## config.mk

```make
export PLATFORM = asap7
export DESIGN_NAME = phase_seq_gen_flat
export DESIGN_NICKNAME = d
export VERILOG_FILES = /design/src/rtl/phase_seq_gen_if.sv /design/src/rtl/phase_seq_gen.sv /design/src/flat_wrapper.sv
export SDC_FILE = /design/constraint.sdc
export NUM_CORES = 1
export LEC_CHECK = 0
export BUFFER_PORTS_ARGS = -buffer_cell BUFx2_ASAP7_75t_R
export CAP_MARGIN = 10
export CORE_AREA = 0.8 0.8 5.8 6
export CORNER = BC
export CTS_CLUSTER_DIAMETER = 25
export DETAILED_ROUTE_END_ITERATION = 12
export DIE_AREA = 0 0 6.6 6.8
export HOLD_SLACK_MARGIN = 12.0
export PLACE_DENSITY_LB_ADDON = 0.1
export SETUP_SLACK_MARGIN = 20.0
export SYNTH_ARGS = -nofsm -noshare
export SYNTH_HDL_FRONTEND = slang
export SYNTH_SLANG_ARGS = --single-unit
```

## constraint.sdc

```tcl
# times in ps, capacitances in fF
create_clock -name clk -period 195 [get_ports clk]
set_clock_uncertainty 5 [all_clocks]
set_input_delay 9.75 -clock clk [delete_from_list [all_inputs] [get_ports clk]]
set_output_delay 9.75 -clock clk [all_outputs]
set_load 3 [all_outputs]
```

## src/rtl/phase_seq_gen_if.sv

```systemverilog
// phase_seq_gen_if
//   Bundles the control inputs and phase outputs of phase_seq_gen.
//   Signals:
//     en        run enable (sequencer -> generator)
//     ack       shared datapath completion (datapath -> generator)
//     skip_mask per-phase skip bits, bit 0 ignored
//     ph        dual-rail phase pairs, pair i = ph[2i+1:2i]
//     cur       index of the phase holding the token
//     wrap      one-cycle pulse when the token returns to phase 0
//     err       sticky handshake timeout flag
//   Modports:
//     master    the generator itself
//     slave     the surrounding sequencer/datapath
interface phase_seq_gen_if #(
  parameter int N_PH = 3,
  parameter int IDXW = (N_PH > 1) ? $clog2(N_PH) : 1
);
  logic                en;
  logic                ack;
  logic [N_PH-1:0]     skip_mask;
  logic [2*N_PH-1:0]   ph;
  logic [IDXW-1:0]     cur;
  logic                wrap;
  logic                err;

  modport master (
    input  en, ack, skip_mask,
    output ph, cur, wrap, err
  );

  modport slave (
    output en, ack, skip_mask,
    input  ph, cur, wrap, err
  );
endinterface

```

## src/rtl/phase_seq_gen.sv

```systemverilog
// phase_seq_gen
//   Circulates a single active token over N_PH dual-rail phase outputs using
//   a four-phase return-to-zero handshake against one shared ack. A NULL
//   spacer of GAP cycles follows each handshake; phases whose skip_mask bit
//   is set are bypassed (phase 0 never is). All outputs are registered.
//   Optional feature macro: PHASE_GEN_TIMEOUT_EN -- builds a handshake
//   watchdog that sets the sticky err flag after TIMEOUT waiting cycles.
//   Without it err is tied low and TIMEOUT is unused.
//   Ports:
//     clk   rising-edge clock
//     rst   asynchronous active-high reset
//     bus   phase_seq_gen_if.master (en, ack, skip_mask in; ph, cur, wrap, err out)
module phase_seq_gen #(
  parameter int N_PH    = 3,
  parameter int GAP     = 1,
  parameter int TIMEOUT = 64
) (
  input  logic               clk,
  input  logic               rst,
  phase_seq_gen_if.master    bus
);
  localparam int         IDXW     = (N_PH > 1) ? $clog2(N_PH) : 1;
  localparam logic [3:0] GAP_LAST = (GAP > 0) ? 4'(GAP - 1) : 4'd0;

  typedef enum logic [1:0] {IDLE, DATA, NUL, GAPW} state_t;

  state_t              r_state;
  logic [2*N_PH-1:0]   r_ph;
  logic [IDXW-1:0]     r_cur;
  logic                r_wrap;
  logic                r_wrap_pend;
  logic [3:0]          r_gap_cnt;

  logic [IDXW-1:0]     w_next_cur;
  logic                w_found;

  // Codeword with pair idx active (10) and every other pair DATA0 (01).
  function automatic logic [2*N_PH-1:0] codeword(input logic [IDXW-1:0] idx);
    logic [2*N_PH-1:0] cw;
    cw = '0;
    for (int unsigned i = 0; i < N_PH; i++) begin
      cw[2*i +: 2] = (IDXW'(i) == idx) ? 2'b10 : 2'b01;
    end
    return cw;
  endfunction

  // First unskipped phase above cur; falls back to 0 when none remains.
  always_comb begin
    w_next_cur = '0;
    w_found    = 1'b0;
    for (int unsigned k = 1; k < N_PH; k++) begin
      if (!w_found && (32'(r_cur) + k) < 32'(N_PH)) begin
        if (!bus.skip_mask[IDXW'(32'(r_cur) + k)]) begin
          w_next_cur = IDXW'(32'(r_cur) + k);
          w_found    = 1'b1;
        end
      end
    end
  end

  // r_wrap_pend remembers that the last advance landed on phase 0 so the
  // pulse can be issued with the next phase-0 codeword, after a gap or pause.
  always_ff @(posedge clk or posedge rst) begin
    if (rst) begin
      r_state     <= IDLE;
      r_ph        <= '0;
      r_cur       <= '0;
      r_wrap      <= 1'b0;
      r_wrap_pend <= 1'b0;
      r_gap_cnt   <= '0;
    end else begin
      r_wrap <= 1'b0;
      unique case (r_state)
        IDLE: begin
          if (bus.en) begin
            r_state     <= DATA;
            r_ph        <= codeword(r_cur);
            r_wrap      <= r_wrap_pend;
            r_wrap_pend <= 1'b0;
          end
        end
        DATA: begin
          if (bus.ack) begin
            r_state <= NUL;
            r_ph    <= '0;
          end
        end
        NUL: begin
          if (!bus.ack) begin
            r_cur <= w_next_cur;
            if (GAP > 0) begin
              r_state     <= GAPW;
              r_gap_cnt   <= '0;
              r_wrap_pend <= (w_next_cur == '0);
            end else if (bus.en) begin
              r_state <= DATA;
              r_ph    <= codeword(w_next_cur);
              r_wrap  <= (w_next_cur == '0);
            end else begin
              r_state     <= IDLE;
              r_wrap_pend <= (w_next_cur == '0);
            end
          end
        end
        GAPW: begin
          if (r_gap_cnt == GAP_LAST) begin
            r_gap_cnt <= '0;
            if (bus.en) begin
              r_state     <= DATA;
              r_ph        <= codeword(r_cur);
              r_wrap      <= r_wrap_pend;
              r_wrap_pend <= 1'b0;
            end else begin
              r_state <= IDLE;
            end
          end else begin
            r_gap_cnt <= r_gap_cnt + 4'd1;
          end
        end
        default: r_state <= IDLE;
      endcase
    end
  end

  assign bus.ph   = r_ph;
  assign bus.cur  = r_cur;
  assign bus.wrap = r_wrap;

`ifdef PHASE_GEN_TIMEOUT_EN
  localparam int TOW = $clog2(TIMEOUT + 2);

  logic [TOW-1:0] r_to_cnt;
  logic           r_err;
  logic           w_waiting;

  // Still waiting after this edge: no state change out of DATA or NUL.
  assign w_waiting = ((r_state == DATA) && !bus.ack) || ((r_state == NUL) && bus.ack);

  // r_to_cnt holds completed waiting cycles; err is set at the edge that
  // ends waiting cycle TIMEOUT-1 so it is visible in cycle TIMEOUT.
  always_ff @(posedge clk or posedge rst) begin
    if (rst) begin
      r_to_cnt <= '0;
      r_err    <= 1'b0;
    end else if (w_waiting) begin
      if (32'(r_to_cnt) < 32'(TIMEOUT)) r_to_cnt <= r_to_cnt + 1'b1;
      if ((32'(r_to_cnt) + 32'd2) >= 32'(TIMEOUT)) r_err <= 1'b1;
    end else begin
      r_to_cnt <= '0;
    end
  end

  assign bus.err = r_err;
`else
  assign bus.err = 1'b0;
`endif

endmodule

```

## src/flat_wrapper.sv

```systemverilog
// flat-port wrapper written by rule: the top's interface ports become plain ports
module phase_seq_gen_flat 
#(
  parameter int N_PH    = 3,
  parameter int GAP     = 1,
  parameter int TIMEOUT = 64
)
  (clk, rst, bus_en, bus_ack, bus_skip_mask, bus_ph, bus_cur, bus_wrap, bus_err);
  phase_seq_gen_if #(.N_PH(N_PH)) bus_i ();
  input  logic clk;
  input  logic rst;
  input wire logic [$bits(bus_i.en)-1:0] bus_en;
  input wire logic [$bits(bus_i.ack)-1:0] bus_ack;
  input wire logic [$bits(bus_i.skip_mask)-1:0] bus_skip_mask;
  output wire logic [$bits(bus_i.ph)-1:0] bus_ph;
  output wire logic [$bits(bus_i.cur)-1:0] bus_cur;
  output wire logic [$bits(bus_i.wrap)-1:0] bus_wrap;
  output wire logic [$bits(bus_i.err)-1:0] bus_err;
  assign bus_i.en = bus_en;
  assign bus_i.ack = bus_ack;
  assign bus_i.skip_mask = bus_skip_mask;
  assign bus_ph = bus_i.ph;
  assign bus_cur = bus_i.cur;
  assign bus_wrap = bus_i.wrap;
  assign bus_err = bus_i.err;
  phase_seq_gen #(.N_PH(N_PH), .GAP(GAP), .TIMEOUT(TIMEOUT)) u_core (.clk(clk), .rst(rst), .bus(bus_i));
endmodule
```

## asap7_excerpts/config.mk

```make
# Excerpt of asap7/config.mk
# The design's config.mk overrides what is set with ?=.
export DONT_USE_CELLS          = *x1p*_ASAP7* *xp*_ASAP7*
export DONT_USE_CELLS          += SDF* ICG*
export MIN_ROUTING_LAYER       ?= M2
export MIN_CLK_ROUTING_LAYER   ?= M4
export MAX_ROUTING_LAYER       ?= M7
```

## asap7_excerpts/tech.lef

```lef
# Excerpt of asap7/lef/asap7_tech_1x_201209.lef
LAYER M2
  TYPE ROUTING ;
  DIRECTION HORIZONTAL ;
  WIDTH 0.018 ;
  PITCH 0.045 0.036 ;
END M2
LAYER M3
  TYPE ROUTING ;
  DIRECTION VERTICAL ;
  PITCH 0.036 ;
  WIDTH 0.018 ;
END M3
LAYER M4
  TYPE ROUTING ;
  DIRECTION HORIZONTAL ;
  PITCH 0.048 ;
  WIDTH 0.024 ;
END M4
LAYER M5
  TYPE ROUTING ;
  DIRECTION VERTICAL ;
  PITCH 0.048 ;
  WIDTH 0.024 ;
END M5
LAYER M6
  TYPE ROUTING ;
  DIRECTION HORIZONTAL ;
  PITCH 0.064 ;
  WIDTH 0.032 ;
END M6
LAYER M7
  TYPE ROUTING ;
  DIRECTION VERTICAL ;
  PITCH 0.064 ;
  WIDTH 0.032 ;
  TYPE ROUTING ;
  DIRECTION VERTICAL ;
END M7
# Excerpt of asap7/lef/asap7sc7p5t_28_R_1x_220121a.lef
SITE asap7sc7p5t
  CLASS CORE ;
  SIZE 0.054 BY 0.270 ;
END asap7sc7p5t
```

## asap7_excerpts/setRC.tcl

```tcl
# Excerpt of asap7/setRC.tcl
# Resistance in kohm and capacitance in fF, per um of wire. Final timing uses extracted values instead.
set_layer_rc -layer M2 -resistance 4.62311E-02 -capacitance 1.84542E-01
set_layer_rc -layer M3 -resistance 3.63251E-02 -capacitance 1.53955E-01
set_layer_rc -layer M4 -resistance 2.03083E-02 -capacitance 1.89434E-01
set_layer_rc -layer M5 -resistance 1.93005E-02 -capacitance 1.71593E-01
set_layer_rc -layer M6 -resistance 1.18619E-02 -capacitance 1.76146E-01
set_layer_rc -layer M7 -resistance 1.25311E-02 -capacitance 1.47030E-01
set_wire_rc -signal -resistance 3.23151E-02 -capacitance 1.73323E-01
set_wire_rc -clock -resistance 5.13971E-02 -capacitance 1.44549E-01
```

## asap7_excerpts/cells.lib

```liberty
/* Parts of the Liberty data used for synthesis and timing (excerpt, values as in the source).
   Cells: for some kinds of gate, the type with the most total area after synthesis of the first
   run. It also covers part of the worst setup path after synthesis of the first run. Delay tables
   are given for some arcs of that path, cut to the rows and columns near its slews and loads. Of an
   arc's conditions, only those that set its delay on the path are kept. The other tables are
   samples, cut to their first index points. Units and nominal conditions, the same in each file,
   are given once. Other cells, attributes and tables are omitted. */
/* asap7/lib/NLDM/asap7sc7p5t_AO_RVT_FF_nldm_211120.lib.gz */
library (asap7sc7p5t_AO_RVT_FF_nldm_211120) {
  delay_model : table_lookup;
  capacitive_load_unit (1,ff);
  leakage_power_unit : "1pW";
  time_unit : "1ps";
  voltage_unit : "1V";
  nom_temperature : 0;
  nom_voltage : 0.77;
  operating_conditions (PVT_0P77V_0C) {
    process : 1;
    temperature : 0;
    voltage : 0.77;
  }
  lu_table_template (delay_template_7x7_x1) {
    variable_1 : input_net_transition;
    variable_2 : total_output_net_capacitance;
  }
  cell (AO21x1_ASAP7_75t_R) {
    area : 0.08748;
    pin (Y) {
      direction : output;
      function : "(A1 * A2) + (B)";
      timing () {
        related_pin : "B";
        timing_sense : positive_unate;
        timing_type : combinational;
        when : "(!A1 * A2)";
        cell_fall (delay_template_7x7_x1) {
          index_1 ("5, 10");
          index_2 ("0.72, 1.44, 2.88");
          values ( \
            "14.9859, 17.1689, 20.9613", \
            "16.1007, 18.2854, 22.0666" \
          );
        }
      }
    }
    pin (A1) {
      direction : input;
      capacitance : 0.620008;
    }
    pin (A2) {
      direction : input;
      capacitance : 0.634173;
    }
    pin (B) {
      direction : input;
      capacitance : 0.634463;
    }
  }
  cell (AO32x1_ASAP7_75t_R) {
    area : 0.11664;
    pin (Y) {
      direction : output;
      function : "(A1 * A2 * A3) + (B1 * B2)";
      timing () {
        related_pin : "B1";
        timing_sense : positive_unate;
        timing_type : combinational;
        when : "(A1 * A2 * !A3 * B2)";
        cell_fall (delay_template_7x7_x1) {
          index_1 ("5, 10");
          index_2 ("0.72, 1.44");
          values ( \
            "20.4311, 22.8672", \
            "21.7358, 24.1981" \
          );
        }
      }
    }
    pin (A1) {
      direction : input;
      capacitance : 0.555933;
    }
    pin (A2) {
      direction : input;
      capacitance : 0.469737;
    }
    pin (A3) {
      direction : input;
      capacitance : 0.517448;
    }
    pin (B1) {
      direction : input;
      capacitance : 0.485909;
    }
    pin (B2) {
      direction : input;
      capacitance : 0.443089;
    }
  }
}
/* asap7/lib/NLDM/asap7sc7p5t_INVBUF_RVT_FF_nldm_220122.lib.gz */
library (asap7sc7p5t_INVBUF_RVT_FF_nldm_211120) {
  lu_table_template (delay_template_7x7_x1) {
    variable_1 : input_net_transition;
    variable_2 : total_output_net_capacitance;
  }
  cell (BUFx6f_ASAP7_75t_R) {
    area : 0.1458;
    pin (Y) {
      direction : output;
      function : "A";
      timing () {
        related_pin : "A";
        timing_sense : positive_unate;
        timing_type : combinational;
        cell_fall (delay_template_7x7_x1) {
          index_1 ("10, 20");
          index_2 ("5.76, 11.52");
          values ( \
            "14.9841, 17.745", \
            "18.0847, 20.795" \
          );
        }
      }
    }
    pin (A) {
      direction : input;
      capacitance : 1.33316;
    }
  }
  cell (INVx1_ASAP7_75t_R) {
    area : 0.04374;
    leakage_power () {
      value : 32.6162;
    }
    pin (Y) {
      direction : output;
      function : "!A";
    }
    pin (A) {
      direction : input;
      capacitance : 0.683716;
    }
  }
}
/* asap7/lib/NLDM/asap7sc7p5t_OA_RVT_FF_nldm_211120.lib.gz */
library (asap7sc7p5t_OA_RVT_FF_nldm_211120) {
  lu_table_template (delay_template_7x7_x1) {
    variable_1 : input_net_transition;
    variable_2 : total_output_net_capacitance;
  }
  cell (OAI22x1_ASAP7_75t_R) {
    area : 0.1458;
    leakage_power () {
      value : 120.078;
    }
    pin (Y) {
      direction : output;
      function : "(!A1 * !A2) + (!B1 * !B2)";
      timing () {
        related_pin : "B1";
        timing_sense : negative_unate;
        timing_type : combinational;
        when : "(A1 * A2 * !B2)";
        cell_rise (delay_template_7x7_x1) {
          index_1 ("5, 10");
          index_2 ("0.72, 1.44");
          values ( \
            "9.0792, 10.9483", \
            "10.254, 12.1332" \
          );
        }
      }
    }
    pin (A1) {
      direction : input;
      capacitance : 1.19764;
    }
    pin (A2) {
      direction : input;
      capacitance : 1.33519;
    }
    pin (B1) {
      direction : input;
      capacitance : 1.10439;
    }
    pin (B2) {
      direction : input;
      capacitance : 1.24926;
    }
  }
}
/* asap7/lib/NLDM/asap7sc7p5t_SIMPLE_RVT_FF_nldm_211120.lib.gz */
library (asap7sc7p5t_SIMPLE_RVT_FF_nldm_250407) {
  lu_table_template (delay_template_7x7) {
    variable_1 : input_net_transition;
    variable_2 : total_output_net_capacitance;
  }
  cell (AND2x4_ASAP7_75t_R) {
    area : 0.1458;
    pin (Y) {
      direction : output;
      function : "(A * B)";
      timing () {
        related_pin : "A";
        timing_sense : positive_unate;
        timing_type : combinational;
        cell_fall (delay_template_7x7) {
          index_1 ("10, 20");
          index_2 ("2.88, 5.76, 11.52");
          values ( \
            "15.9704, 18.202, 22.021", \
            "19.2737, 21.5035, 25.3264" \
          );
        }
      }
    }
    pin (A) {
      direction : input;
      capacitance : 1.12829;
    }
    pin (B) {
      direction : input;
      capacitance : 1.0873;
    }
  }
  cell (NAND2x1_ASAP7_75t_R) {
    area : 0.08748;
    cell_leakage_power : 73.0228;
    leakage_power () {
      value : 73.0228;
    }
    pin (Y) {
      direction : output;
      function : "(!A) + (!B)";
    }
    pin (A) {
      direction : input;
      capacitance : 1.07898;
    }
    pin (B) {
      direction : input;
      capacitance : 1.08055;
    }
  }
  cell (OR3x1_ASAP7_75t_R) {
    area : 0.08748;
    cell_leakage_power : 72.8067;
    leakage_power () {
      value : 72.8067;
    }
    pin (Y) {
      direction : output;
      function : "(A) + (B) + (C)";
    }
    pin (A) {
      direction : input;
      capacitance : 0.653695;
    }
    pin (B) {
      direction : input;
      capacitance : 0.613187;
    }
    pin (C) {
      direction : input;
      capacitance : 0.646268;
    }
  }
}
/* asap7/lib/NLDM/asap7sc7p5t_SEQ_RVT_FF_nldm_220123.lib */
library (asap7sc7p5t_SEQ_RVT_FF_nldm_220123) {
  lu_table_template (delay_template_7x7) {
    variable_1 : input_net_transition;
    variable_2 : total_output_net_capacitance;
  }
  power_lut_template (passive_power_template_7x1) {
    variable_1 : input_transition_time;
  }
  cell (DFFASRHQNx1_ASAP7_75t_R) {
    area : 0.37908;
    leakage_power () {
      value : 190.671;
    }
    pin (QN) {
      direction : output;
      function : "IQN";
      timing () {
        related_pin : "CLK";
        timing_sense : non_unate;
        timing_type : rising_edge;
        cell_fall (delay_template_7x7) {
          index_1 ("5, 10");
          index_2 ("0.72, 1.44");
          values ( \
            "36.5224, 40.4407", \
            "38.0546, 41.9779" \
          );
        }
      }
    }
    pin (CLK) {
      direction : input;
      capacitance : 0.503152;
      internal_power () {
        when : "(!D * !RESETN * !SETN * !QN)";
        rise_power (passive_power_template_7x1) {
          index_1 ("5, 10");
          values ( \
            "0.3345, 0.32966" \
          );
        }
      }
    }
    pin (D) {
      direction : input;
      capacitance : 0.623429;
    }
    pin (RESETN) {
      direction : input;
      capacitance : 0.802909;
    }
    pin (SETN) {
      direction : input;
      capacitance : 1.16446;
    }
    ff (IQN,IQNN) {
      clear : "!SETN";
      clocked_on : "CLK";
      next_state : "!D";
      preset : "!RESETN";
    }
  }
}
```

Word-level counts from Yosys, hierarchy flattened
Index checks and enable logic that the tools add are counted.

$lt $le $gt $ge: 4. Reductions and logical operators: 14. Equal/unequal tests: 9. Bitwise operators: 1. Add/subtract/negate cells: 3. Mux-type cells: 33.

Operators by type and width (number): $lt 32x2->1 const B (1); $mux 2 (11); $mux 6 (3); $pmux 6 s3 (1); $mux 1 (10); $mux 4 (2); $pmux 2 s4 (1); $pmux 4 s2 (1); $logic_not 2->1 (3); $lt 2x3->1 const B (2); $ne 2x2->1 const B (3); $reduce_and 3->1 (2); $reduce_bool 3->1 (2); $add 4x1->4 const B (1); $bmux 1 s2 (2); $eq 2x2->1 const B (2); $logic_not 4->1 (1); $reduce_and 2->1 (2); $reduce_and 4->1 (1); $add 2x1->3 const B (1); $add 2x2->3 const B (1); $lt 3x2->1 const B (1); $pmux 1 s3 (1); $eq 1x2->1 const A (1); 8 further kinds (8).

Bits in registers: 16. Bits of input ports: 7. Output and inout port bits: 10. Word-level logic and storage cells: 70.

Logic depth before layout (Yosys ltp)
Gate-level depths: netlist of the first run.

Depth in word-level cells: 11. Mapped depth: 6. Gate-level depth less buffers: 4.

Least setup slack after synthesis of the first run
OpenSTA, ideal clock, no wires.

Kind: register to register. From: register u_core.r_state[0]. To: register u_core.r_ph[2], in the netlist u_core.bus.ph[2]. Path slack: 39.6 ps. Clock period less this slack: 155.4 ps. Library setup time: 15.5 ps. Data arrival time: 134.9 ps. Path buffers: 2. Cell stages (with the launch flop): 7. Required time: 174.5 ps. Cells stage by stage: DFFASRHQNx1 BUFx6f AND2x4 AO21x1 AO32x1 BUFx6f OAI22x1.

Longest elaborated chain between the ends: 3. Elaborated cells on any way between the ends: 8. Those cells by class: eq/ne (4); mux (1); reduce/logical (3).

Ends and longest elaborated chain: start: declaration (RTL line phase_seq_gen.sv:27) `state_t r_state;`; start signal: assignment (RTL line phase_seq_gen.sv:65) `r_state <= IDLE;`; start signal: assignment (RTL line phase_seq_gen.sv:76) `r_state <= DATA;`; start signal: assignment (RTL line phase_seq_gen.sv:84) `r_state <= NUL;`; $eq 2x2->1 (tied with other cells) (RTL line phase_seq_gen.sv:73) `unique case (r_state)`; $ne 2x1->1 (no line) (tied with other cells); $reduce_and 3->1 (no line); end signal: assignment (RTL line phase_seq_gen.sv:77) `r_ph <= codeword(r_cur);`; end signal: assignment (RTL line phase_seq_gen.sv:97) `r_ph <= codeword(w_next_cur);`; end signal: assignment (RTL line phase_seq_gen.sv:110) `r_ph <= codeword(r_cur);`; end: declaration (RTL line phase_seq_gen.sv:28) `logic [2*N_PH-1:0] r_ph;`.

Parallel ways exist; a longest one is shown, timed or not. A chain may end at the register's enable or synchronous reset.

Worst setup path after layout of the first run
From: register u_core.r_gap_cnt[1]. To: register u_core.r_wrap_pend.

Longest elaborated chain between the ends: 3.

Ends and longest elaborated chain: start: declaration (RTL line phase_seq_gen.sv:32) `logic [3:0] r_gap_cnt;`; start signal: assignment (RTL line phase_seq_gen.sv:117) `r_gap_cnt <= r_gap_cnt + 4'd1;`; $logic_not 4->1 (RTL line phase_seq_gen.sv:106) `if (r_gap_cnt == GAP_LAST) begin`; $ne 2x1->1 (no line); $reduce_and 3->1 (no line); end signal: assignment (RTL line phase_seq_gen.sv:94) `r_wrap_pend <= (w_next_cur == '0);`; end signal: assignment (RTL line phase_seq_gen.sv:101) `r_wrap_pend <= (w_next_cur == '0);`; end: declaration (RTL line phase_seq_gen.sv:31) `logic r_wrap_pend;`.

Every way passes these cells.

The excerpt's cells in the synthesized netlist of the first run
Instances and area: DFFASRHQNx1 (number 16, area 6.065 um2); OAI22x1 (number 8, area 1.166 um2); INVx1 (number 14, area 0.612 um2); NAND2x1 (number 6, area 0.525 um2); OR3x1 (number 6, area 0.525 um2); AO21x1 (number 5, area 0.437 um2); BUFx6f (number 3, area 0.437 um2); AND2x4 (number 1, area 0.146 um2); AO32x1 (number 1, area 0.117 um2); other types (17) (number 33, area 3.076 um2); all cells (number 93, area 13.107 um2).

Worst setup path after synthesis of the first run, arc by arc
OpenSTA, ideal clock, no wires.

Kind: register to register. Launch clock arrival: 0.0 ps.

Arc by arc: DFFASRHQNx1 (arc CLK to QN, edges rise to fall, slew at the input 0.0 ps, fanout 1, output load 1.33 fF, cell delay 38.3 ps, output arrival 38.3 ps); BUFx6f (arc A to Y, edges fall to fall, slew at the input 18.3 ps, fanout 9, output load 8.40 fF, cell delay 18.8 ps, output arrival 57.1 ps); AND2x4 (arc A to Y, edges fall to fall, slew at the input 10.8 ps, fanout 1, output load 0.63 fF, cell delay 14.5 ps, output arrival 71.6 ps); AO21x1 (arc B to Y, edges fall to fall, slew at the input 4.5 ps, fanout 1, output load 0.49 fF, cell delay 14.2 ps, output arrival 85.8 ps); AO32x1 (arc B1 to Y, edges fall to fall, slew at the input 6.1 ps, fanout 1, output load 1.33 fF, cell delay 22.8 ps, output arrival 108.6 ps); BUFx6f (arc A to Y, edges fall to fall, slew at the input 11.6 ps, fanout 6, output load 7.55 fF, cell delay 16.3 ps, output arrival 124.9 ps); OAI22x1 (arc B1 to Y, edges fall to rise, slew at the input 9.9 ps, fanout 1, output load 0.62 fF, cell delay 10.0 ps, output arrival 134.9 ps).

Data arrival time: 134.9 ps. Required time: 174.5 ps. Path slack: 39.6 ps.

==> results.sh, run 1 <==
export IMPL_holdCritStartpoint="bus_en"
export IMPL_synth_top_area_cell="DFFASRHQNx1"
export IMPL_fmax_mhz=5900
export IMPL_synth_seq_area_share_pct=46.3
export IMPL_grt_pass1_vias=940
export IMPL_route_m3_wl_microns=113
export IMPL_nNetsFinal=143
export IMPL_clk_pin_slew_ps=21
export IMPL_crit_path_cell_trace="AND4x1 -> AO21x2 -> NAND2x2 -> AO21x1"
export IMPL_routedWlPerCell_microns=1.27
export IMPL_hold_class="input port to flop"
export IMPL_clk_latency_ps=32
export IMPL_grt_pass1_wl_microns=385
export IMPL_totalWireLength_microns=219
export IMPL_vias=960
export IMPL_synth_compound_area_share_pct=21.7
export IMPL_r2r_cells=4
export IMPL_start_util_pct=51.4
export IMPL_multi_input_area_sq_um=5.53
export IMPL_netlist_instances=93
export IMPL_drc=0
export IMPL_drtIter0Drc=15
export IMPL_rsz0062_at_grt="false"
export IMPL_slew_viol_final=0
export IMPL_dp_hpwl_microns=156
export IMPL_tns_ps=0
export IMPL_hold_viol=0
export IMPL_nFillCells=152
export IMPL_numCtsBuffers=3
export IMPL_dieArea_sq_um=44.9
export IMPL_ys_flop_type="DFFASRHQNx1"
export IMPL_yosysMostFrequentCell="DFFASRHQNx1"
export IMPL_drt_antenna_violating_nets=0
export IMPL_yosysWarningCount=1
export IMPL_reg2reg_from="u_core.r_gap_cnt[1]"
export IMPL_synth_comb_area_leader="compound AO/OA/AOI/OAI gates"
export IMPL_place_area_sq_um=15.6
export IMPL_syn_area_per_cell_sq_um=0.141
export IMPL_synthXorXnorAreaFrac_pct=0
export IMPL_start_kind="flop"
export IMPL_critPathCaptureType="flop"
export IMPL_hold_path_end="u_core.bus.ph[5]"
export IMPL_wirelength_m2_microns=81
export IMPL_required_ps=210
export IMPL_synth_fa_ha_area_share_pct=0
export IMPL_tightest_slew_ps=100
export IMPL_slew_headroom_pct=68.6
export IMPL_worstSetupPathType="flop to flop"
export IMPL_diodes=0
export IMPL_postLayoutCoreUtil_pct=65.9
export IMPL_outcome="finished, final reports clean"
export IMPL_cts_path_max_buffers=2
export IMPL_whs_path_depth=4
export IMPL_gp_congestion=0.495
export IMPL_cts_tree="done"
export IMPL_drt_first_pass_iters=2
export IMPL_die_w_microns=6.60
export IMPL_final_setup_viol_count=0
export IMPL_root_buffer="BUFx2"
export IMPL_fin_area_sq_um=16.8
export IMPL_ys_seq_elements=16
export IMPL_regArea_sq_um=6.07
export IMPL_cp_arrival_ps=185
export IMPL_finalCritPeriodShare_pct=86.9
export IMPL_io_pins=17
export IMPL_ir_worst_vdd_mv=13.3
export IMPL_io_buffers=14
export IMPL_async_flop_share_pct=100
export IMPL_gr_total_overflow=0
export IMPL_grt_max_degree=17
export IMPL_synth_top_area_share_pct=46.3
export IMPL_row_count=19
export IMPL_period_needed_ps=169
export IMPL_wl_m4_microns=16
export IMPL_synth_cell_types=26
export IMPL_grtUsageTotal_pct=6.92
export IMPL_r2r_slack_ps=26
export IMPL_slowest_stage="DFFASRHQNx1"
export IMPL_netlist_top_cells_area="DFFASRHQNx1 46%, OAI22x1 8.9%, INVx1 4.7%, NAND2x1 4.0%, OR3x1 4.0%"
export IMPL_area_growth_pct=28.1
export IMPL_drive_above_1_share_pct=37.8
export IMPL_max_stage_delay_ps=58
export IMPL_p_per_area_nw_per_um2=43000
export IMPL_reg2reg_to="u_core.r_wrap_pend"
export IMPL_htreeDepth=1
export IMPL_cp_max_fo=8
export IMPL_core_area_sq_um=25.5
export IMPL_drv_cap=0
export IMPL_syn_cell_area_sq_um=13.1
export IMPL_synth_simple_area_share_pct=20.4
export IMPL_viasPerCell=5.55
export IMPL_cts_sinks=16
export IMPL_synth_common_cells="16 x DFFASRHQNx1, 14 x INVx1, 8 x OAI22x1"
export IMPL_fp_dieH_microns=6.80
export IMPL_p_leak_uw=0.00761
## worst max-delay path by stage
stage,start,slack (ps),to,cells past startpoint
finish,u_core.r_gap_cnt[1],26,u_core.r_wrap_pend,4
global route,u_core.r_gap_cnt[1],23,u_core.r_wrap_pend,4
CTS,u_core.r_state[0],21,u_core.bus.ph[3],4
detailed placement,u_core.r_state[0],24,u_core.bus.ph[2],4
global placement,u_core.r_state[0],25,u_core.bus.ph[3],4
floorplan,u_core.r_state[0],40,u_core.bus.ph[2],6
## layout by cell type, fill, tap and decap left out, types with 2 or more instances in the layout
cell type / instances
AND2x2: 4
AO21x1: 5
BUFx2: 28
BUFx3: 4
DFFASRHQNx1: 16
INVx1: 14
INVx2: 3
NAND2x1: 6
NOR2x1: 4
OA21x2: 4
OAI21x1: 3
OAI22x1: 8
OR2x2: 2
OR3x1: 6
TIEHIx1: 16
## report_power, final
part	total [uW]	internal (uW)	switching [uW]
combinational	385	177	208
clock	83.8	43.8	40.0
sequential	254	191	62.3
total	722	412	310
## worst max-delay path: cells and delay by family (launching register included)
family,cells,cell delay [ps]
AO/OA/AOI/OAI,2,42
flip-flops,1,58
AND/OR/NAND/NOR,2,49
## metrics by stage
stage          worst slack, ps  std cells  total power (uW)  hold WS, ps
6_report                  25.6        173               722         13.5
5_1_grt                   22.7        173               750         14.9
4_1_cts                   21.1        173               722         13.3
3_5_place_dp              24.1        158               632         24.4
3_3_place_gp              24.5        158               627         23.5
2_1_floorplan             39.6        108               583         7.92
## layout make-up
class / count / area share, %
timing repair buffer: 29 / 12.9
inverter: 17 / 4.69
tie: 17 / 4.43
tap: 38 / 6.60
sequential: 16 / 36.1
multi-input combinational: 52 / 32.9
clock buffer: 4 / 2.34
## what timing repair did
item,4_1_cts,5_1_grt
setup endpoints to repair,0,6
hold buffers,11,0
setup buffers,0,0
gates resized for setup,0,1
hold endpoints to repair,31,0
## state kept, by name (all words and copies together) (netlist names)
register / count
u_core.r_gap_cnt: 4
u_core.bus.wrap: 1
u_core.r_wrap_pend: 1
u_core.bus.cur: 2
u_core.r_state: 2
u_core.bus.ph: 6
## cells by family (layout without fill, tap and decap cells)
family | count (synthesis) | in the layout
and+or+nand+nor | 28 | 28
AOI/OAI and AO/OA | 24 | 24
buffers and inverters | 23 | 50
DFF | 16 | 16
other | 2 | 17
## per-layer routing
metal  share of wire [%]  GRT usage (%)
M6                     0              0
M3                    52           14.6
M2                    37           14.4
M4                   7.3           2.21
M5                   3.2           2.64
M7                     0              0
No activity file was read; power rests on OpenSTA's default activity.
==> run 2: changes to the inputs <==
--- a/config.mk
+++ b/config.mk
@@ -15,3 +15,3 @@
 export HOLD_SLACK_MARGIN = 12.0
-export PLACE_DENSITY_LB_ADDON = 0.1
+export PLACE_DENSITY = 0.84
 export SETUP_SLACK_MARGIN = 20.0
==> constraint.sdc (replaced) <==
# times in ps, capacitances in fF
create_clock -name clk -period 195 [get_ports clk]
set_clock_uncertainty 5 [all_clocks]
set_input_delay 29.25 -clock clk [delete_from_list [all_inputs] [get_ports clk]]
set_output_delay 29.25 -clock clk [all_outputs]
set_load 3 [all_outputs]
==> results.sh, run 2 (same netlist as run 1, synthesis figures left out) <==
export IMPL_holdCritStartpoint="bus_skip_mask[2]"
export IMPL_vias=892
export IMPL_crit_path_cell_trace="AND2x4 -> AO21x1 -> AO32x2 -> OAI22x1"
export IMPL_grt_pass1_vias=884
export IMPL_diodes=0
export IMPL_cts_tree="done"
export IMPL_totalWireLength_microns=206
export IMPL_p_leak_uw=0.00747
export IMPL_grt_pass1_wl_microns=358
export IMPL_drt_first_pass_iters=2
export IMPL_fin_hold_ws_ps=15.6
export IMPL_numCtsBuffers=3
export IMPL_p_clk_share_pct=11.4
export IMPL_drv_cap=0
export IMPL_outcome="finished, final reports clean"
export IMPL_dp_hpwl_microns=159
export IMPL_cts_path_max_buffers=2
export IMPL_worstSetupStartpoint="u_core.r_state[0]"
export IMPL_tns_ps=0
export IMPL_seqPwrFrac_pct=33.6
export IMPL_cpLargestDelayFamily="compound AO/OA/AOI/OAI gates"
export IMPL_drtIter0Drc=6
export IMPL_slew_headroom_pct=69.2
export IMPL_gr_total_overflow=0
export IMPL_hold_class="input port to flop"
export IMPL_fp_dieH_microns=6.80
export IMPL_gp_congestion=0.478
export IMPL_cp_arrival_ps=182
export IMPL_p_sw_share_pct=42.4
export IMPL_place_area_sq_um=15.7
export IMPL_p_total_uw=730
export IMPL_finalCritPeriodShare_pct=86.0
export IMPL_required_ps=209
export IMPL_clk_pin_slew_ps=20
export IMPL_clk_latency_ps=32
export IMPL_max_stage_delay_ps=59
export IMPL_drt_antenna_violating_nets=0
export IMPL_worstSetupPathType="flop to flop"
export IMPL_fmax_mhz=5960
export IMPL_grtUsageTotal_pct=6.47
export IMPL_r2r_slack_ps=27
export IMPL_viasPerCell=5.31
export IMPL_slew_viol_final=0
export IMPL_period_needed_ps=168
export IMPL_tightest_slew_ps=98.7
export IMPL_hold_path_end="u_core.bus.cur[1]"
export IMPL_reg2reg_to="u_core.bus.ph[2]"
export IMPL_grt_max_degree=17
export IMPL_io_pins=17
export IMPL_dieArea_sq_um=44.9
export IMPL_cts_sinks=16
export IMPL_nNetsFinal=138
export IMPL_ir_worst_vdd_mv=13.9
export IMPL_pwr_share_comb_pct=55.0
export IMPL_routedWlPerCell_microns=1.23
export IMPL_drive_above_1_share_pct=35.4
export IMPL_area_growth_pct=25.7
export IMPL_die_w_microns=6.60
export IMPL_row_count=19
export IMPL_io_buffers=14
export IMPL_p_per_area_nw_per_um2=44300
export IMPL_hold_viol=0
export IMPL_fin_area_sq_um=16.5
export IMPL_start_util_pct=51.4
export IMPL_drc=0
export IMPL_final_cell_mix="20 x BUFx2, 16 x DFFASRHQNx1, 16 x TIEHIx1"
export IMPL_whs_path_depth=4
export IMPL_rsz0062_at_grt="false"
export IMPL_postLayoutCoreUtil_pct=64.6
export IMPL_slowest_stage="DFFASRHQNx1"
export IMPL_reg2reg_from="u_core.r_state[0]"
export IMPL_final_setup_viol_count=0
export IMPL_r2r_cells=4
export IMPL_largest_reg_flops=6
export IMPL_final_common_cell="BUFx2"
export IMPL_path_buf_inv=0
export IMPL_switchingPower_uw=310
export IMPL_critPathCaptureType="flop"
export IMPL_start_kind="flop"
export IMPL_intPower_uw=420
export IMPL_cp_max_fo=6
export IMPL_htreeDepth=1
export IMPL_core_area_sq_um=25.5
export IMPL_root_buffer="BUFx2"
run 2: changes by cell type in the layout (fill, tap and decap cells not counted):
cell / previous run / this run
BUFx3: 4 / 7
BUFx2: 28 / 20
run 2: worst max path at each step:
stage | to | depth (start not counted)
final | u_core.bus.ph[2] | 4
after global routing | u_core.bus.ph[2] | 4
after global placement | u_core.bus.ph[2] | 4
after CTS | u_core.bus.ph[2] | 4
after floorplan | u_core.bus.ph[2] | 6
after detailed placement | u_core.bus.ph[2] | 4
run 2: per-stage QoR:
stage | setup slack, ps | cells
CTS | 20.9 | 166
floorplan | 39.6 | 108
global route | 23.5 | 168
finish | 27.3 | 168
detailed placement | 25.0 | 159
global placement | 27.2 | 159
run 2: cell type report:
cell class              instances  area, sq um
tie cells                      17        0.744
inverters                      17        0.787
multi-input cells              52         5.53
well taps                      38         1.11
clock buffers                   4        0.394
repair buffers                 24         1.85
flip-flops and latches         16         6.07
fillers                       145         9.01
run 2: repair_timing:
action,CTS,global route
setup buffers,0,2
hold buffers,3,0
resized for setup,0,1
endpoints found under the setup margin,0,7
hold endpoints to repair,15,0
run 2: power groups by stage:
stage	Combinational, uW	Sequential (uW)	Clock (uW)
after global routing	421	249	89.4
after floorplan	346	237	0
after CTS	386	250	85.3
after detailed placement	384	253	0
after global placement	378	251	0
final	401	245	83.3
run 2: routing by layer:
metal / GRT usage, % / up-vias / wire length (microns) / part of all wire (%)
M1: - / 358 / - / -
M2: 12.7 / 475 / 77 / 37
M3: 13.8 / 43 / 105 / 51
M4: 2.02 / 16 / 12 / 5.8
M5: 3.15 / 0 / 11 / 5.3
M6: 0 / 0 / 0 / 0
M7: 0 / - / 0 / 0
run 2: tightest hold or removal path, delay by kind of cell:
| family | cells | cell delay [ps] |
|---|---|---|
| AOI/OAI and AO/OA | 2 | 14 |
| buffers and inverters | 1 | 11 |
| and+or+nand+nor | 1 | 13 |
==> run 3: changes to the inputs <==
Settings changed: CORE_AREA 0.8 0.8 5.8 6 to 0.8 0.8 5.7 5.9, DIE_AREA 0 0 6.6 6.8 to 0 0 6.5 6.7, PLACE_DENSITY 0.84 to 0.86.
Clock period 195 ps to 198 ps, I/O delays scaled along.
==> results.sh, run 3 (same netlist as run 1, synthesis figures left out) <==
export IMPL_ir_worst_vdd_mv=17.2
export IMPL_slew_viol_final=0
export IMPL_slew_headroom_pct=69.9
export IMPL_numCtsBuffers=3
export IMPL_cp_max_fo=8
export IMPL_dp_hpwl_microns=148
export IMPL_critPathCaptureType="flop"
export IMPL_clk_pin_slew_ps=20
export IMPL_die_w_microns=6.50
export IMPL_grt_max_degree=17
export IMPL_fin_cells=161
export IMPL_largest_reg_flops=6
export IMPL_grt_pass1_vias=806
export IMPL_wirelength_m2_microns=69
export IMPL_io_pins=17
export IMPL_tightest_slew_ps=96.2
export IMPL_nFillCells=130
export IMPL_drc=0
export IMPL_vias=863
export IMPL_r2r_slack_ps=27
export IMPL_start_util_pct=55.5
export IMPL_clk_latency_ps=32
export IMPL_core_area_sq_um=23.6
export IMPL_nNetsFinal=133
export IMPL_dp_slack_ps=28.3
export IMPL_drt_antenna_violating_nets=0
export IMPL_fmax_mhz=5850
export IMPL_dieArea_sq_um=43.6
export IMPL_route_m3_wl_microns=98
export IMPL_routedWlPerCell_microns=1.21
export IMPL_dp_cells=154
export IMPL_worst_slack_ps=27.1
export IMPL_final_setup_viol_count=0
export IMPL_grtUsageTotal_pct=6.20
export IMPL_outcome="finished, final reports clean"
export IMPL_fin_area_sq_um=16.0
export IMPL_drt_first_pass_iters=2
export IMPL_p_leak_uw=0.00713
export IMPL_fp_dieH_microns=6.70
export IMPL_worstSetupPathType="flop to flop"
export IMPL_hold_class="input port to asynchronous set/reset pin"
export IMPL_period_needed_ps=171
export IMPL_p_per_area_nw_per_um2=43500
export IMPL_place_area_sq_um=15.4
export IMPL_rsz0062_at_grt="false"
export IMPL_cts_tree="done"
export IMPL_row_count=18
export IMPL_final_common_cell="BUFx2"
export IMPL_hold_viol=0
export IMPL_finalCritPeriodShare_pct=86.3
export IMPL_root_buffer="BUFx2"
export IMPL_start_kind="flop"
export IMPL_htreeDepth=1
export IMPL_required_ps=214
export IMPL_cts_path_max_buffers=2
export IMPL_cts_sinks=16
export IMPL_tns_ps=0
export IMPL_io_buffers=14
export IMPL_gp_congestion=0.474
export IMPL_diodes=0
export IMPL_totalWireLength_microns=195
export IMPL_wl_m4_microns=15
export IMPL_drive_above_1_share_pct=32.0
export IMPL_viasPerCell=5.36
export IMPL_gr_total_overflow=0
export IMPL_area_growth_pct=22.4
export IMPL_drtIter0Drc=19
export IMPL_cp_arrival_ps=187
export IMPL_drv_cap=0
export IMPL_grt_pass1_wl_microns=333
export IMPL_final_cell_mix="19 x BUFx2, 16 x DFFASRHQNx1, 16 x TIEHIx1"
## run 3: final timing paths
check | to | from | cells after the start
max | u_core.r_wrap_pend | u_core.r_state[0] | 5
min reg2reg | u_core.bus.ph[1] | u_core.bus.ph[1] | 1
max in group asynchronous | u_core.r_state[0] | rst | 2
min in group clk | u_core.bus.cur[1] | bus_skip_mask[2] | 4
max reg2reg | u_core.r_wrap_pend | u_core.r_state[0] | 5
min | u_core.r_gap_cnt[3] | rst | 2
## run 3: layout make-up
cell class	count	area (sq um)	share of cell area, %
Inverter	17	0.787	4.91
Tie cell	17	0.744	4.64
Multi-Input combinational cell	52	5.51	34.4
Sequential cell	16	6.07	37.8
Clock buffer	4	0.394	2.45
Tap cell	36	1.05	6.55
Timing Repair Buffer	19	1.49	9.27
## run 3: through the flow
step                      hold slack, ps  util, %  total power (uW)
after detailed placement            33.4     65.0               610
final                               11.3     67.9               697
after global routing                12.2     67.9               725
after global placement              33.4     65.0               604
after CTS                           12.5     67.3               691
after floorplan                     27.9        -               574
## run 3: worst max-delay path, cell delays in order, from the launching register on
cell         delay, ps
DFFASRHQNx1         56
BUFx3               25
AND2x2              16
AO21x2              20
NAND2x2             20
AO21x1              17
## run 3: routing by layer
metal  GRT usage, %  share of wire [%]  vias to the layer above
M3             12.6                 50                       40
M6                0                  0                        0
M2             12.4                 35                      462
M1                -                  -                      348
M4             1.66                7.7                       13
M7                0                  0                        -
M5             3.94                6.2                        0
## run 3: what timing repair did
action	4_1_cts	5_1_grt
hold buffers	2	0
setup endpoints to repair	0	2
setup buffers	0	1
resized for setup	0	0
hold endpoints to repair	2	0
## run 3: where the power goes
group / internal (uW) / switching, uW
clock network: 43.1 / 38.4
registers: 188 / 60.9
logic: 167 / 200
